File: config.mk
export PLATFORM = ihp-sg13g2
export DESIGN_NAME = uart_transceiver
export DESIGN_NICKNAME = d
export VERILOG_FILES = /design/src/rtl/uart_transceiver.sv
export SDC_FILE = /design/constraint.sdc
export NUM_CORES = 1
export LEC_CHECK = 0
export ABC_AREA = 0
export BUFFER_PORTS_ARGS = -buffer_cell sg13g2_buf_2
export CELL_PAD_IN_SITES_DETAIL_PLACEMENT = 1
export CELL_PAD_IN_SITES_GLOBAL_PLACEMENT = 2
export CORE_MARGIN = 30
export CORE_UTILIZATION = 37
export CTS_BUF_LIST = sg13g2_buf_16
export DETAILED_ROUTE_END_ITERATION = 10
export PLACE_DENSITY_LB_ADDON = 0.05
export SKIP_CTS_REPAIR_TIMING = 1
export SLEW_MARGIN = 30
export SYNTH_ARGS = -nofsm -noshare
export SYNTH_HDL_FRONTEND = slang
export SYNTH_SLANG_ARGS = --single-unit
File: constraint.sdc
create_clock -name clk_bus -period 1.4 [get_ports clk_bus]
set_clock_uncertainty 0.1 [all_clocks]
set_input_delay 0.28 -clock clk_bus [delete_from_list [all_inputs] [get_ports clk_bus]]
set_output_delay 0.28 -clock clk_bus [all_outputs]
set_load 0.01 [all_outputs]
File: src/rtl/uart_transceiver.sv
// 8N1 UART transmitter and receiver sharing one clock; the transmitter serialises
// bytes on txd and the receiver recovers bytes from an asynchronous rxd line.
module uart_transceiver #(
    parameter int CLKS_PER_BIT = 434
) (
    input  logic       clk_bus,
    input  logic       rst_bus,
    input  logic       tx_start,
    input  logic [7:0] tx_data,
    output logic       tx_busy,
    output logic       txd,
    input  logic       rxd,
    output logic [7:0] rx_data,
    output logic       rx_ready,
    output logic       rx_frame_err
);

    localparam int CNT_W = $clog2(CLKS_PER_BIT);
    localparam logic [CNT_W-1:0] CNT_LAST = CNT_W'(CLKS_PER_BIT - 1);
    localparam logic [CNT_W-1:0] CNT_HALF = CNT_W'((CLKS_PER_BIT - 1) / 2);

    typedef enum logic [1:0] {TX_IDLE, TX_START, TX_DATA, TX_STOP} tx_state_t;
    typedef enum logic [2:0] {RX_IDLE, RX_START, RX_DATA, RX_STOP, RX_WAIT_HIGH} rx_state_t;

    tx_state_t        tx_state, tx_state_next;
    logic [CNT_W-1:0] tx_cnt, tx_cnt_next;
    logic [2:0]       tx_idx, tx_idx_next;
    logic [7:0]       tx_byte, tx_byte_next;
    logic             txd_next;
    logic             tx_bit_done;

    rx_state_t        rx_state, rx_state_next;
    logic [CNT_W-1:0] rx_cnt, rx_cnt_next;
    logic [2:0]       rx_idx, rx_idx_next;
    logic [7:0]       rx_shift, rx_shift_next;
    logic [7:0]       rx_data_next;
    logic             rx_meta, rxs;
    logic             rx_bit_done, rx_half, rx_good, rx_bad;

    always_ff @(posedge clk_bus) begin
        if (rst_bus) begin
            tx_state <= TX_IDLE;
            tx_cnt   <= '0;
            tx_idx   <= '0;
            tx_byte  <= '0;
            txd      <= 1'b1;
        end else begin
            tx_state <= tx_state_next;
            tx_cnt   <= tx_cnt_next;
            tx_idx   <= tx_idx_next;
            tx_byte  <= tx_byte_next;
            txd      <= txd_next;
        end
    end

    always_comb begin
        tx_bit_done   = (tx_cnt == CNT_LAST);
        tx_state_next = tx_state;
        case (tx_state)
            TX_IDLE:  if (tx_start) tx_state_next = TX_START;
            TX_START: if (tx_bit_done) tx_state_next = TX_DATA;
            TX_DATA:  if (tx_bit_done && tx_idx == 3'd7) tx_state_next = TX_STOP;
            TX_STOP:  if (tx_bit_done) tx_state_next = TX_IDLE;
            default:  tx_state_next = TX_IDLE;
        endcase
    end

    // txd is registered, so it is driven from the state being entered, not the current one
    always_comb begin
        tx_busy      = (tx_state != TX_IDLE);
        tx_cnt_next  = (tx_state == TX_IDLE || tx_bit_done) ? '0 : tx_cnt + CNT_W'(1);
        tx_idx_next  = (tx_state == TX_DATA && tx_bit_done) ? tx_idx + 3'd1 : tx_idx;
        tx_byte_next = (tx_state == TX_IDLE && tx_start) ? tx_data : tx_byte;
        case (tx_state_next)
            TX_START: txd_next = 1'b0;
            TX_DATA:  txd_next = tx_byte_next[tx_idx_next];
            default:  txd_next = 1'b1;
        endcase
    end

    always_ff @(posedge clk_bus) begin
        if (rst_bus) begin
            rx_meta      <= 1'b1;
            rxs          <= 1'b1;
            rx_state     <= RX_IDLE;
            rx_cnt       <= '0;
            rx_idx       <= '0;
            rx_shift     <= '0;
            rx_data      <= '0;
            rx_ready     <= 1'b0;
            rx_frame_err <= 1'b0;
        end else begin
            rx_meta      <= rxd;
            rxs          <= rx_meta;
            rx_state     <= rx_state_next;
            rx_cnt       <= rx_cnt_next;
            rx_idx       <= rx_idx_next;
            rx_shift     <= rx_shift_next;
            rx_data      <= rx_data_next;
            rx_ready     <= rx_good;
            rx_frame_err <= rx_bad;
        end
    end

    always_comb begin
        rx_bit_done   = (rx_cnt == CNT_LAST);
        rx_half       = (rx_cnt == CNT_HALF);
        rx_state_next = rx_state;
        case (rx_state)
            RX_IDLE:      if (!rxs) rx_state_next = RX_START;
            RX_START:     if (rx_half) rx_state_next = rxs ? RX_IDLE : RX_DATA;
            RX_DATA:      if (rx_bit_done && rx_idx == 3'd7) rx_state_next = RX_STOP;
            RX_STOP:      if (rx_bit_done) rx_state_next = rxs ? RX_IDLE : RX_WAIT_HIGH;
            RX_WAIT_HIGH: if (rxs) rx_state_next = RX_IDLE;
            default:      rx_state_next = RX_IDLE;
        endcase
    end

    // The start-bit wait lands mid-bit, so every later full-period wrap is also mid-bit
    always_comb begin
        case (rx_state)
            RX_START:         rx_cnt_next = rx_half ? '0 : rx_cnt + CNT_W'(1);
            RX_DATA, RX_STOP: rx_cnt_next = rx_bit_done ? '0 : rx_cnt + CNT_W'(1);
            default:          rx_cnt_next = '0;
        endcase
        rx_idx_next   = (rx_state == RX_DATA && rx_bit_done) ? rx_idx + 3'd1 : rx_idx;
        rx_shift_next = (rx_state == RX_DATA && rx_bit_done) ? {rxs, rx_shift[7:1]} : rx_shift;
        rx_good       = (rx_state == RX_STOP) && rx_bit_done && rxs;
        rx_bad        = (rx_state == RX_STOP) && rx_bit_done && !rxs;
        rx_data_next  = rx_good ? rx_shift : rx_data;
    end

endmodule
==> reports/metrics.yaml <==
run_status:
  status: "finished with violations"
  violations: "max-fanout violations"
yosys:
  syn_area_per_cell_sq_um: 18.3
  ys_top_cells_by_area: "dfrbpq_1 55%, mux2_1 7.0%, nor2_1 5.6%"
  ys_seq_area_share_pct: 54.7
  synth_area_sq_mm: 0.00519
  synth_cells: 283
  synth.distinct_cells: 32
  yosysTopAreaCellShare_pct: 54.7
  yosys_warnings: 1
  synth_seq_cells: 58
  yosys.area.top_type: "dfrbpq_1"
grt:
  grt_use_metal2_pct: 10.7
  grt.overflow.total: 0
  grt_max_degree: 17
  grtUsagemetal3_pct: 6.56
  grt_first_pass_wirelength_microns: 14800
  grt_usage_pct: 4.21
  globalRoute.busiestLayer: "Metal2"
  antenna_found_initial: 0
  grt_pass1_vias: 2383
  metal4_usage_pct: 0
job:
  cap_viol_max_count: 0
drt:
  drtIter0Drc: 83
  routed_wirelength_microns: 9000
  metal4WireLength_microns: 24
  routed-via-count: 2124
  ant_nets: 0
  drcViolationCount: 0
  wl_metal2_microns: 5260
  drt_first_pass_iters: 4
  routedWlPerCell_microns: 21.4
  metal3_length_microns: 3720
  drt-vias-per-instance: 5.05
critical_path:
  crit_family: "simple AND/OR/NAND/NOR gates"
  critPathLaunchType: "flip-flop"
  crit_path_max_fanout: 4
  worst-path-buf-inv: 0
  slowest_delay_ps: 200
  path_class: "reg -> reg"
  worstPathArrival_ps: 1330
  crit_required_ps: 1390
  cp-end-kind: "flip-flop"
  cp_slowest_cell: "dfrbpq_2"
  path_cells: "nand2_2, nor4_2, and2_2, mux2_1, a22oi_1, and4_1, a21oi_1"
final_layout:
  stdcell_area_sq_mm: 0.00693
  area_growth_pct: 33.4
  drive_above_1_share_pct: 15.4
  antenna_cells: 0
  mostFrequentLayoutCell: "tiehi"
  layout_common_cells: "58 x tiehi, 54 x dfrbpq_1, 41 x buf_1"
  nets: 429
  num-fill-cells: 943
sta:
  drv_fanout: 1
  fmax_mhz: 745
  slew_headroom_pct: 93.4
  finalCriticalPeriod_ps: 1340
  min_period_over_period_pct: 95.9
  tightestPinTransition_ps: 166
  slew_viol_final: 0
  whs_ps: 136
  finalHoldViolCount: 0
  rsz0062_at_grt: "yes"
  setup_violations: 0
clocking:
  cts-root-buf: "buf_16"
  cts_buffers: 17
  insertion_delay_ps: 210
  numClockSinks: 58
  cts_tree: "built"
  clk_transition_reported_paths_ps: 20
  clockBufferDepth: 2
  htree_levels: 4
floorplanning:
  num_tap_cells: 0
  start_util_pct: 37.5
  core_sq_mm: 0.0138
  die_area_sq_mm: 0.0318
  rows: 31
  chipWidth_microns: 178
  die_h_microns: 178
  ios: 24
pwr:
  ir_drop_mv: 22.4
  leakage_uw: 0.430
  power_density_mw_per_mm2: 693
placed_design:
  gp_congestion: 0.474
  place_area_sq_mm: 0.00600
  hpwl_microns: 6820
  numPortBuffers: 23
hold_path:
  hold_path_class: "in -> reg"
==> per-stage QoR <==
stage	utilization (%)	setup TNS [ps]	setup WS [ps]	std cells	power, uW
after global routing	50.1	-58.8	-24.4	421	4930
after floorplan	-	0	107	340	2370
after detailed placement	43.4	-49.7	-31.6	390	2410
after global placement	43.4	-12.9	-12.9	390	2410
final	50.1	0	57.2	421	4800
after CTS	49.2	-81.3	-53.5	413	4840
==> cells by family (layout without fill, tap and decap cells) <==
group	after synthesis	in the layout	synth area share [%]
and+or+nand+nor	140	140	23.6
DFF	58	58	54.7
buffers and inverters	20	101	3.22
other	1	58	0.140
muxes	22	22	8.46
xor gates and xnor gates	23	23	6.43
AOI/OAI and AO/OA	19	19	3.46
==> layer usage <==
| metal | vias to the layer above | share of wire, % |
|---|---|---|
| Metal1 | 1207 | - |
| Metal2 | 907 | 58 |
| Metal5 | - | 0 |
| Metal3 | 10 | 41 |
| Metal4 | 0 | 0.27 |
==> final timing paths <==
kind / startpoint / end / slack [ps] / depth (start not counted)
max reg2reg: tx_cnt[7]$_SDFF_PP0_ / txd$_SDFF_PP1_ / 60 / 7
max: tx_cnt[7]$_SDFF_PP0_ / txd$_SDFF_PP1_ / 60 / 7
min reg2reg: rx_meta$_SDFF_PP1_ / rxs$_SDFF_PP1_ / 200 / 1
min: rxd / rx_meta$_SDFF_PP1_ / 140 / 2
==> synth_stat cells (all sizes together) <==
cell type	n
nor3	9
dfrbpq	58
or3	2
and2	3
nand3b	1
a22oi	1
nor4	5
xnor2	14
nand2	34
a21oi	14
inv	8
xor2	9
buf	12
nand3	11
a221oi	1
mux2	20
nor2b	18
mux4	2
tiehi	1
nand4	2
and4	4
or2	8
nand2b	2
o21ai	3
nor2	41
==> power by group <==
group	switching [uW]	internal (uW)	total, uW
sequential	7.78	2270	2280
clock	640	1760	2400
combinational	66.2	57.2	123
total	714	4090	4800
==> cell type report <==
cell class              count  area [sq um]  share of cell area (%)
clock buffers              17           771                    11.1
flip-flops and latches     58          2850                    41.1
repair buffers             70           604                    8.72
tie cells                  58           421                    6.08
multi-input cells         204          2200                    31.8
inverters                   8          47.2                   0.681
clock inverters             6          32.7                   0.472
==> state kept, by name, summed over array words and instances (netlist names) <==
name	flops
rx_cnt	9
tx_cnt	9
rx_data	8
rx_shift	8
tx_byte	8
rx_idx	3
rx_state	3
tx_idx	3
tx_state	2
rx_frame_err	1
rx_meta	1
rx_ready	1
rxs	1
txd	1
(Power assumes the default switching activity.)
